==> config.mk <==
export PLATFORM = ihp-sg13g2
export DESIGN_NAME = rr_arb8_ctrl
export DESIGN_NICKNAME = d
export VERILOG_FILES = /design/src/rtl/arb_pkg.sv /design/src/rtl/onehot_dec3.sv /design/src/rtl/rr_arb8_ctrl.sv
export SDC_FILE = /design/constraint.sdc
export NUM_CORES = 1
export LEC_CHECK = 0
export ABC_AREA = 0
export BUFFER_PORTS_ARGS = -buffer_cell sg13g2_buf_2
export CORE_MARGIN = 25
export CORE_UTILIZATION = 56
export CTS_BUF_LIST = sg13g2_buf_8
export CTS_CLUSTER_DIAMETER = 30
export CTS_CLUSTER_SIZE = 4
export DETAILED_ROUTE_END_ITERATION = 6
export PLACE_DENSITY = 0.8
export SETUP_SLACK_MARGIN = 0.02
export SLEW_MARGIN = 5
export SYNTH_ARGS = -nofsm -noshare
export SYNTH_HDL_FRONTEND = slang
export SYNTH_SLANG_ARGS = --single-unit
==> constraint.sdc <==
create_clock -name clk -period 1.85 [get_ports clk]
set_input_delay 0.2775 -clock clk [delete_from_list [all_inputs] [get_ports clk]]
set_output_delay 0.2775 -clock clk [all_outputs]
set_load 0.005 [all_outputs]
==> src/rtl/arb_pkg.sv <==
// Shared constants, state type and round-robin search for rr_arb8_ctrl.
// Search order starts just after the last winner and wraps.
package arb_pkg;

  localparam int N_REQ = 8;
  localparam int IDX_W = 3;
  localparam int CNT_W = 8;

  typedef enum logic [0:0] {
    IDLE,
    GRANT
  } state_t;

  // Returns {found, idx}; ptr+1 has highest priority, ptr itself lowest.
  function automatic logic [IDX_W:0] next_rr(
    input logic [N_REQ-1:0] req,
    input logic [IDX_W-1:0] ptr,
    input logic [N_REQ-1:0] excl
  );
    logic [N_REQ-1:0] cand;
    logic [IDX_W:0]   res;
    logic [IDX_W-1:0] k;
    cand = req & ~excl;
    res  = '0;
    for (int i = N_REQ; i >= 1; i--) begin
      k = ptr + i[IDX_W-1:0];
      if (cand[k]) res = {1'b1, k};
    end
    return res;
  endfunction

endpackage

==> src/rtl/onehot_dec3.sv <==
// 3-to-8 one-hot decoder with enable.
// Output is all zero when en is low.
module onehot_dec3 (
  input  logic [2:0] in,
  input  logic       en,
  output logic [7:0] out
);

  assign out = en ? (8'h01 << in) : 8'h00;

endmodule

==> src/rtl/rr_arb8_ctrl.sv <==
// Eight-way round-robin arbiter with grant held until release.
// Optional forced release after MAX_HOLD cycles: define RR_TIMEOUT_EN.
module rr_arb8_ctrl
  import arb_pkg::*;
#(
  parameter int MAX_HOLD = 16
) (
  input  logic       clk,
  input  logic       rst,
  input  logic [7:0] req,
  output logic [7:0] gnt,
  output logic [2:0] gnt_idx,
  output logic       gnt_vld,
  output logic       to_pulse
);

  localparam logic [CNT_W-1:0] HOLD_LIM = CNT_W'(MAX_HOLD - 1);

  state_t           state;
  logic [IDX_W-1:0] ptr;
  logic [N_REQ-1:0] excl;
  logic [IDX_W:0]   pick;
  logic             found;
  logic [IDX_W-1:0] win;

  always_comb begin
    excl = '0;
    if (state == GRANT) excl[gnt_idx] = 1'b1;
  end

  assign pick  = next_rr(req, ptr, excl);
  assign found = pick[IDX_W];
  assign win   = pick[IDX_W-1:0];

  assign gnt_vld = (state == GRANT);

  onehot_dec3 u_dec (
    .in  (gnt_idx),
    .en  (gnt_vld),
    .out (gnt)
  );

`ifdef RR_TIMEOUT_EN
  logic [CNT_W-1:0] cnt;
  logic             to_r;
  assign to_pulse = to_r;
`else
  logic unused_hold;
  assign unused_hold = ^HOLD_LIM;
  assign to_pulse    = 1'b0;
`endif

  always_ff @(posedge clk) begin
    if (rst) begin
      state   <= IDLE;
      gnt_idx <= '0;
      ptr     <= 3'd7;
`ifdef RR_TIMEOUT_EN
      cnt     <= '0;
      to_r    <= 1'b0;
`endif
    end else begin
`ifdef RR_TIMEOUT_EN
      to_r <= 1'b0;
`endif
      case (state)
        IDLE: begin
          if (found) begin
            state   <= GRANT;
            gnt_idx <= win;
            ptr     <= win;
`ifdef RR_TIMEOUT_EN
            cnt     <= '0;
`endif
          end
        end
        GRANT: begin
          if (!req[gnt_idx]) begin
            if (found) begin
              gnt_idx <= win;
              ptr     <= win;
            end else begin
              state <= IDLE;
            end
`ifdef RR_TIMEOUT_EN
            cnt <= '0;
`endif
          end
`ifdef RR_TIMEOUT_EN
          else if (cnt == HOLD_LIM) begin
            // Forced release; a lone requester keeps its index.
            to_r <= 1'b1;
            cnt  <= '0;
            if (found) begin
              gnt_idx <= win;
              ptr     <= win;
            end
          end else if (cnt != '1) begin
            cnt <= cnt + 1'b1;
          end
`endif
        end
        default: state <= IDLE;
      endcase
    end
  end

endmodule

## Word-level counts from Yosys, hierarchy flattened

Cells that the tools add are included.
W data, S select, Z words.

| operators by class | value |
|---|---|
| add/sub/neg operators | 7 |
| order comparisons | 10 |
| equality and inequality tests | 1 |
| shift operators | 1 |
| multiplexer cells | 39 |
| bitwise operators | 3 |
| reduce and logical (&&, ||, !) cells | 1 |

Operators by type and width:

| kind | count |
|---|---|
| $lt A3 B4 Y1 const B | 9 |
| $mux W4 | 8 |
| $bmux W1 S3 | 9 |
| $mux W8 | 2 |
| $add A3 B3 Y3 const B | 4 |
| $mux W1 | 12 |
| $mux W3 | 4 |
| $pmux W3 S2 | 2 |
| $and A8 B8 Y8 | 1 |
| $not A8 Y8 | 1 |
| $shl A1 B3 Y8 const A | 1 |
| $add A3 B2 Y3 const B | 2 |
| $add A3 B1 Y3 const B | 1 |
| $demux W1 S3 | 1 |
| $ge A3 B1 Y1 const B | 1 |
| $ne A2 B2 Y1 const B | 1 |
| $pmux W1 S2 | 1 |
| $logic_and A1 B1 Y1 | 1 |
| $not A1 Y1 | 1 |

| storage, ports and cells | value |
|---|---|
| bits in registers | 7 |
| input bits | 10 |
| output and inout bits | 13 |

## Depth between registers and ports, before layout

Gate-level depths: netlist of the first run.

| logic depth | value |
|---|---|
| word-level depth | 20 |
| depth in mapped cells | 10 |
| gate-level depth less buffers | 8 |

## By module

From an unflattened synthesis of the first run, not the netlist that was laid out.

| unflattened totals | value |
|---|---|
| cells, all modules | 267 |
| area, all modules | 3330.9 sq um |

By module, submodules not included:

| module | instances | cells an instance | area each (sq um) | seq. area each (sq um) |
|---|---|---|---|---|
| rr_arb8_ctrl | 1 | 254 | 3211.2 | 342.9 |
| onehot_dec3 | 1 | 13 | 119.8 | 0.0 |

## Worst setup path after synthesis of the first run

OpenSTA, ideal clock, no wires.

| timing path | value |
|---|---|
| kind | register to register |
| start | register ptr[1] |
| end | register ptr[1] |
| setup time | 0.119 ns |
| arrival time | 1.685 ns |
| data required time | 1.731 ns |
| setup slack | 0.046 ns |
| stages on the path, launching flop included | 10 |
| cell sequence | dfrbpq_1 buf_16 xnor2_1 xnor2_1 a221oi_1 or4_1 nor4_2 a21oi_2 or2_1 a21o_1 |

| on the way | value |
|---|---|
| word-level cells in the longest chain between the ends | 13 |
| elaborated cells between the ends (all ways) | 34 |
| those cells by class | add/sub: 7; mux: 27 |

RTL lines:

| what | line | source |
|---|---|---|
| start: declaration | rr_arb8_ctrl.sv:20 | `logic [IDX_W-1:0] ptr;` |
| start signal: assignment | rr_arb8_ctrl.sv:71 | `ptr <= win;` |
| start signal: assignment | rr_arb8_ctrl.sv:81 | `ptr <= win;` |
| $add A3 B3 Y3 or $bmux W1 S3 (tied branches) | arb_pkg.sv:26, arb_pkg.sv:27 |  |
| $bmux W1 S3 or $mux W1 (tied branches) | arb_pkg.sv:27 | `if (cand[k]) res = {1'b1, k};` |
| $mux W1 (not written as such) or $mux W4 (tied branches) | arb_pkg.sv:27 |  |
| $mux W4 (7 in series) | arb_pkg.sv:27 |  |
| $mux W3 (*) | rr_arb8_ctrl.sv:68, rr_arb8_ctrl.sv:79 |  |
| $mux W3 | rr_arb8_ctrl.sv:78 | `if (!req[gnt_idx]) begin` |
| $pmux W3 S2 (*) | rr_arb8_ctrl.sv:66 | `case (state)` |

Mark *: on every way between the ends. The rest lies on a longest branch, timed or not. The select of a mux whose other input is x is not followed.
A chain may end at the register's enable or synchronous reset.

## Worst setup path after layout of the first run

Same ends and word-level chain as after synthesis.

==> results.cfg, run 1 <==
[grt]
antenna_found_initial = 0
grt.overflow.total = 0
grt_max_degree = 9
globalRouteTotalUtil = 0.06947
grt_first_pass_wirelength_um = 11350
grt_pass1_vias = 1854

[clock_network]
htreeDepth = 1
clock-sinks = 7
numCtsBuffers = 3
root_buffer = buf_8
clk_pin_slew_ns = 0.02
cts_buffer_depth = 2
clkLatencyLatePin_ns = 0.12
cts_tree = built

[layout]
mostFrequentLayoutCell = buf_1
finalNonFillerCells = 305
multi_input_area_sq_um = 2148
final_cell_mix = buf_1, buf_2, o21ai_1
seq_area_sq_um = 348.4
area_growth_pct = 26.37
n_fill_cell = 213
layout.nets = 316
layout-drive-gt1-share = 0.1541
antennaDiodeCount = 0

[yosys]
synth_top_area_share = 0.1282
syn_area_sq_um = 2676
synth_xor_area_frac = 0.03797
ys_seq_elements = 7
synth_comb_area_leader = simple AND/OR/NAND/NOR gates
seq_area_frac_synth = 0.1282
synth_compound_area_frac = 0.2609
synth.area.top_cells = dfrbpq_1, mux2_1, o21ai_1, nand2_1, a221oi_1
ys_types = 32
synth_top_area_cell = dfrbpq_1
yosys.area_share.simple = 0.3336
synth_flop_cell = dfrbpq_1
netlist_instances = 223
yosys-mux-area-fraction = 0.1655
avgSynthCellArea_sq_um = 12.00
ys_warn_count = 1

[die]
die_w_um = 119.1
tapCellCount = 0
rows = 17
ios = 23
initial_core_util = 0.6067
fp.dieH_um = 119.1
die-area_sq_um = 14190
core_sq_um = 4411

[routing]
via_count = 2071
drc = 0
drt-total-wl_um = 7629
drtIter0Drc = 237
drt-wirelength-per-cell_um = 25.01
via_per_inst = 6.790
ant_nets = 0
first_pass_iters = 4

[place]
io_buffers = 21
hpwl_um = 6009
dp.cells = 280
dp_slack_ns = 0.005194
gp_congestion = 0.5269

[setup_path]
cp_slowest_cell = or4_1
critPathLaunchType = flip-flop
crit_chain = xnor2_1 -> buf_8 -> buf_1 -> nor2_1 -> a221oi_1 -> or4_1 -> nor4_2 -> buf_2 -> a221oi_1 -> o21ai_1 -> a21o_1
worst_path_most_repeated_cell = a221oi_1
crit_fanout = 6
slowest_delay_ns = 0.23
worstPathRequired_ns = 1.86
worstPathArrival_ns = 1.80
cp-end-kind = flip-flop
crit_type = flip-flop to flip-flop

[sta]
setup_viol = 0
holdWs_ns = 0.3107
postLayoutSetupSlackWorst_ns = 0.05312
clock.fmax_mhz = 556.5
finalClockSkew_ns = 0.001127
finalCritPeriodShare = 0.9713
rsz0062_at_grt = true
hold_violations = 0
relSlewSlack = 0.8912
worst_slew_pin_slew_ns = 0.2728
drv_slew = 0
fin_crit_ns = 1.797
drv_fanout = 0

[power]
peakVddDrop_mv = 6.562
power.leakage_uw = 0.08375
power.density_nw_per_um2 = 674.5

[status]
status = complete, no violations

[job]
maxCapViolCount = 0

[hold_path]
worstHoldPathType = primary input to flip-flop
worst max-delay path, delay by kind of cell (launching register included):
| kind | cells | cell delay (ns) |
|---|---|---|
| buf+inv | 3 | 0.32 |
| xor+xnor | 1 | 0.15 |
| compound gates | 4 | 0.44 |
| flops | 1 | 0.21 |
| simple gates | 3 | 0.55 |
what timing repair did:
action | 4_1_cts | 5_1_grt
resized for setup | 1 | 16
setup endpoints to repair | 2 | 7
pin swaps | 1 | 24
setup buffers | 1 | 22
hold buffers | 0 | 0
cell families (layout without fill, tap and decap cells):
group           Yosys count  count (layout)
mux                      20              20
compound gates           65              65
flops                     7               7
buf+inv                  20              96
xor+xnor                  7               7
other cells               2               8
simple gates            102             102
registers in the layout, indices dropped and copies added (netlist names):
signal	cells
gnt_idx	3
gnt_vld	1
ptr	3
cell usage after synthesis (6+ instances only):
| cell type | instances |
|---|---|
| buf_1 | 9 |
| a21oi_1 | 8 |
| a221oi_1 | 11 |
| a22oi_1 | 12 |
| dfrbpq_1 | 7 |
| and2_1 | 10 |
| o21ai_1 | 27 |
| nor2_1 | 22 |
| nand2_1 | 26 |
| inv_1 | 9 |
| nand2b_1 | 10 |
| a21o_1 | 6 |
| nand3_1 | 9 |
| mux2_1 | 16 |
final cells by class:
type | instances | area share
multi-input combinational | 194 | 0.6352
clock inverter | 1 | 0.001609
inverter | 9 | 0.01448
timing repair buffer | 83 | 0.2076
clock buffer | 3 | 0.02092
tie | 8 | 0.01717
sequential | 7 | 0.1030
power breakdown:
| group | internal, uW | switching (uW) |
|---|---|---|
| sequential | 277 | 53.6 |
| clock | 121 | 43.7 |
| combinational | 794 | 992 |
final timing paths:
path | to | slack (ns) | depth (start not counted) | startpoint
worst max-delay path | ptr[1] | 0.05 | 11 | ptr[1]
worst min-delay path | gnt_idx[0] | 0.31 | 2 | rst
worst max register to register | ptr[1] | 0.05 | 11 | ptr[1]
worst min register to register | ptr[2] | 0.39 | 2 | ptr[2]
stage by stage:
step / power, uW / TNS (ns) / area [sq um] / util
finish: 2281 / 0 / 3382 / 0.7668
global route: 2440 / -0.07386 / 3382 / 0.7668
CTS: 2103 / 0 / 3192 / 0.7236
global placement: 1891 / 0 / 3106 / 0.7042
detailed placement: 1921 / 0 / 3106 / 0.7042
floorplan: 1466 / 0 / 2720 / -
routing by layer:
layer   vias up  wire length [um]  track usage  share of wire
Metal5        -                 0            0              0
Metal1      977                 -            -              -
Metal2      959              3504       0.1672           0.46
Metal3      135              3501       0.1148           0.46
Metal4        0               623     0.001994          0.082
(Power assumes the default switching activity.)
==> inputs of run 2 (changes only) <==
Clock period 1.85 ns to 1.5 ns, I/O delays scaled along.
==> run 2 against run 1 <==
Compared with the run above:
- the flow now finishes with violations (setup timing)
- flip-flop and latch count did not move
- first-iteration DRC count rose by 140%
- die area did not move
- global-route usage rose by 3.4 points
- clock power rose by 35%
- critical path type unchanged
==> results.cfg, run 2 (synthesized netlist as in run 1, its figures left out) <==
[setup_path]
worstPathRequired_ns = 1.48
slowest_delay_ns = 0.25
worstPathArrival_ns = 1.97
worst_path_most_repeated_cell = o21ai_1
cp-end-kind = flip-flop
crit_fanout = 5
cp_slowest_cell = dfrbpq_1
cp_top_family = compound AO/OA/AOI/OAI gates
critPathLaunchType = flip-flop
ff2ff_setup_slack_ns = -0.48
cp_num_buf_inv = 2
ff2ff_path_depth = 10
crit_chain = nand3b_1 -> buf_2 -> o21ai_1 -> mux2_1 -> nand2_1 -> o21ai_1 -> a21oi_2 -> buf_1 -> and4_2 -> o21ai_1
timing.rr.start = gnt_vld
reg2reg_to = ptr[2]
crit_type = flip-flop to flip-flop

[clock_network]
ctsHoldBuffers = 0
clkLatencyLatePin_ns = 0.13
clk_pin_slew_ns = 0.03
clock-sinks = 7
numCtsBuffers = 3
cts_buffer_depth = 2
root_buffer = buf_8
htreeDepth = 1
cts_tree = built

[die]
die_w_um = 119.1
core_sq_um = 4411
tapCellCount = 0
fp.dieH_um = 119.1
ios = 23
initial_core_util = 0.6067
die-area_sq_um = 14190
rows = 17

[grt]
globalRouteTotalUtil = 0.1038
grt_first_pass_wirelength_um = 16260
grt_max_degree = 9
grt_pass1_vias = 2432
grt.overflow.total = 0
antenna_found_initial = 0

[hold_path]
hold_depth = 2
worstHoldStart = rst
worstHoldPathType = primary input to flip-flop
holdPathEnd = gnt_idx[0]

[layout]
fin_area_sq_um = 4068
n_fill_cell = 104
final_util = 0.9223
mostFrequentLayoutCell = buf_1
antennaDiodeCount = 0
layout.nets = 400
area_growth_pct = 52.00
final_cell_mix = buf_1, buf_2, o21ai_1
seq_area_sq_um = 346.6
layout-drive-gt1-share = 0.1542
multi_input_area_sq_um = 2166

[sta]
clock.fmax_mhz = 504.0
fin_crit_ns = 1.984
worst_slew_pin_slew_ns = 0.2823
drv_fanout = 0
hold_violations = 0
relSlewSlack = 0.8874
setup_viol = 7
rsz0062_at_grt = true
postLayoutSetupSlackWorst_ns = -0.4841
finalClockSkew_ns = 0.002982
drv_slew = 0
finalCritPeriodShare = 1.323

[status]
status = finished, violations left
violations = setup timing

[routing]
first_pass_iters = 5
drtIter0Drc = 570
via_per_inst = 7.450
metal2Wirelength_um = 4403
via_count = 2898
ant_nets = 0
drt-wirelength-per-cell_um = 32.42
metal4_length_um = 3428
wl_metal3_um = 4482
drc = 0
drt-total-wl_um = 12610

[place]
gp_congestion = 0.5350
hpwl_um = 7269
dpl_cell_area_sq_um = 3738
io_buffers = 21

[job]
maxCapViolCount = 0

[power]
peakVddDrop_mv = 9.651
power.density_nw_per_um2 = 895.8
power_uw = 3644
power.leakage_uw = 0.06440
## run 2: worst max-delay path by stage
stage,startpoint,cells past startpoint,slack (ns),end
6_report,gnt_vld,10,-0.48,ptr[2]
5_1_grt,gnt_vld,9,-0.52,ptr[2]
4_1_cts,ptr[1],10,-0.24,ptr[1]
3_5_place_dp,ptr[1],10,-0.27,gnt_idx[2]
3_3_place_gp,gnt_idx[0],11,-0.19,gnt_idx[2]
2_1_floorplan,ptr[1],9,-0.29,ptr[1]
## run 2: metal layers
| metal | vias to the layer above | part of all wire | GRT usage |
|---|---|---|---|
| Metal1 | 1151 | - | - |
| Metal2 | 1214 | 0.35 | 0.2522 |
| Metal3 | 464 | 0.36 | 0.1430 |
| Metal4 | 69 | 0.27 | 0.03789 |
| Metal5 | - | 0.024 | 0 |
## run 2: timing repair
item,CTS,global route
gates resized for setup,7,14
pin swaps,14,16
setup buffers,11,12
endpoints found under the setup margin,7,7
## run 2: report_power, final
part           total [uW]  switching (uW)  internal [uW]
logic                3030            1700           1330
registers             395            55.3            340
clock network         221            71.8            149
## run 2: area by class of cell
class / count / area share
multi-input combinational: 194 / 0.5326
clock buffer: 3 / 0.01740
sequential: 7 / 0.08519
timing repair buffer: 167 / 0.3368
tie: 8 / 0.01427
clock inverter: 1 / 0.001338
inverter: 9 / 0.01249
## run 2: worst reg2reg max path, delay by kind of cell, from the launching register on
family / cells / stage delay (ns)
buffers and inverters: 2 / 0.24
flip-flops: 1 / 0.25
AND/OR/NAND/NOR: 3 / 0.41
AO/OA/AOI/OAI: 4 / 0.73
multiplexers: 1 / 0.21
## run 2: stage by stage
step                      hold slack (ns)  instances  worst slack [ns]  TNS, ns
after global placement             0.3688        362           -0.1858  -0.9940
final                              0.2586        389           -0.4841   -3.009
after detailed placement           0.3648        362           -0.2676   -1.503
after global routing               0.2608        389           -0.5215   -3.361
after CTS                          0.2316        377           -0.2358   -1.481
after floorplan                    0.2777        229           -0.2900   -1.526
==> inputs of run 3 (changes only) <==
Settings changed: PLACE_DENSITY 0.8 to 0.78.
==> run 3 against run 2 <==
Compared with the run above:
- the run still ends with setup timing unresolved
- via count shrank 4.3%
- hold slack got worse by 0.011 ns
- final cell count is 1.3% lower
- power is 7.1% lower
- final area fell by 2.5%
- flip-flop and latch count unchanged
- wire length down 9.3%
- critical path depth fell by 1
==> results.cfg, run 3 (synthesized netlist as in run 1, its figures left out) <==
[grt]
grt_first_pass_wirelength_um = 16500
antenna_found_initial = 0
grt_max_degree = 9
grt_pass1_vias = 2426
grt.overflow.total = 0
globalRouteTotalUtil = 0.1050

[layout]
layout-drive-gt1-share = 0.1536
area_growth_pct = 48.20
antennaDiodeCount = 0
final_cell_mix = buf_1, buf_2, o21ai_1
mostFrequentLayoutCell = buf_1
n_fill_cell = 131
layout.nets = 395
multi_input_area_sq_um = 2166
seq_area_sq_um = 344.7

[setup_path]
critPathLaunchType = flip-flop
crit_type = flip-flop to flip-flop
crit_fanout = 7
worstPathArrival_ns = 2.01
cp-end-kind = flip-flop
worstPathRequired_ns = 1.48

[power]
power.density_nw_per_um2 = 853.2
power.leakage_uw = 0.06498
peakVddDrop_mv = 10.32

[status]
status = finished, violations left
violations = setup timing

[routing]
drtIter0Drc = 450
metal2Wirelength_um = 4410
drc = 0
ant_nets = 0
wl_metal3_um = 4216
first_pass_iters = 4
drt-total-wl_um = 11440
via_per_inst = 7.221
drt-wirelength-per-cell_um = 29.79
via_count = 2773
metal4_length_um = 2581

[sta]
finalCritPeriodShare = 1.353
setup_viol = 7
worst_slew_pin_slew_ns = 0.2626
drv_slew = 0
drv_fanout = 0
postLayoutSetupSlackWorst_ns = -0.5295
finalClockSkew_ns = 0.003978
hold_violations = 0
holdWs_ns = 0.2471
relSlewSlack = 0.8953
fin_crit_ns = 2.030
clock.fmax_mhz = 492.7
rsz0062_at_grt = true

[clock_network]
numCtsBuffers = 3
clk_pin_slew_ns = 0.03
cts_tree = built
htreeDepth = 1
root_buffer = buf_8
clkLatencyLatePin_ns = 0.13
ctsHoldBuffers = 0
cts_buffer_depth = 2
clock-sinks = 7

[place]
dp_slack_ns = -0.3150
gp_congestion = 0.5803
hpwl_um = 7234
io_buffers = 21

[hold_path]
worstHoldPathType = primary input to flip-flop

[die]
rows = 17
tapCellCount = 0
die_w_um = 119.1
die-area_sq_um = 14190
core_sq_um = 4411
ios = 23
fp.dieH_um = 119.1
initial_core_util = 0.6067

[job]
maxCapViolCount = 0
run 3: layer usage:
metal   vias to the layer above  track usage  share of wire
Metal5                        -            0          0.020
Metal1                     1143            -              -
Metal4                       47      0.03323           0.23
Metal2                     1192       0.2655           0.39
Metal3                      391       0.1408           0.37
run 3: area by class of cell:
type / count / share of cell area
inverters: 9 / 0.01235
clock inverters: 1 / 0.001372
repair buffers: 162 / 0.3207
multi-input cells: 194 / 0.5462
flip-flops and latches: 7 / 0.08692
clock buffers: 3 / 0.01784
tie cells: 8 / 0.01464
run 3: final timing paths:
path | startpoint | end | slack, ns | cells past startpoint
hold / removal | rst | gnt_idx[0] | 0.25 | 2
hold reg to reg | gnt_idx[0] | gnt_idx[0] | 0.46 | 3
setup reg to reg | ptr[1] | ptr[2] | -0.53 | 9
setup / recovery | ptr[1] | ptr[2] | -0.53 | 9
run 3: worst max-delay path, cell delays in order, from the launching register on:
cell and delay, ns:
dfrbpq_2 0.21, buf_2 0.09, xnor2_1 0.18, nand3_1 0.22, a221oi_1 0.30, a22oi_1 0.21
nor4_2 0.21, a21oi_2 0.17, and4_1 0.14, o21ai_1 0.13
run 3: per-stage QoR:
stage | std cells | cell area [sq um] | total power [uW] | utilization | setup TNS, ns
after CTS | 376 | 3885 | 3029 | 0.8807 | -1.698
final | 384 | 3966 | 3384 | 0.8992 | -3.440
after global routing | 384 | 3966 | 3559 | 0.8992 | -3.518
after detailed placement | 365 | 3736 | 2735 | 0.8470 | -1.938
after global placement | 365 | 3736 | 2664 | 0.8470 | -1.341
after floorplan | 229 | 2722 | 1812 | - | -1.526
run 3: where the power goes:
group,switching (uW),internal (uW)
Sequential,54.8,338
Clock,67.5,149
Combinational,1570,1210
Total,1690,1690
run 3: repair_timing:
| item | in CTS | in global routing |
|---|---|---|
| setup buffers | 8 | 9 |
| resized for setup | 8 | 7 |
| hold endpoints to repair | 0 | 0 |
| endpoints found under the setup margin | 7 | 7 |
| pin swaps | 12 | 15 |
| cloned | 0 | 0 |
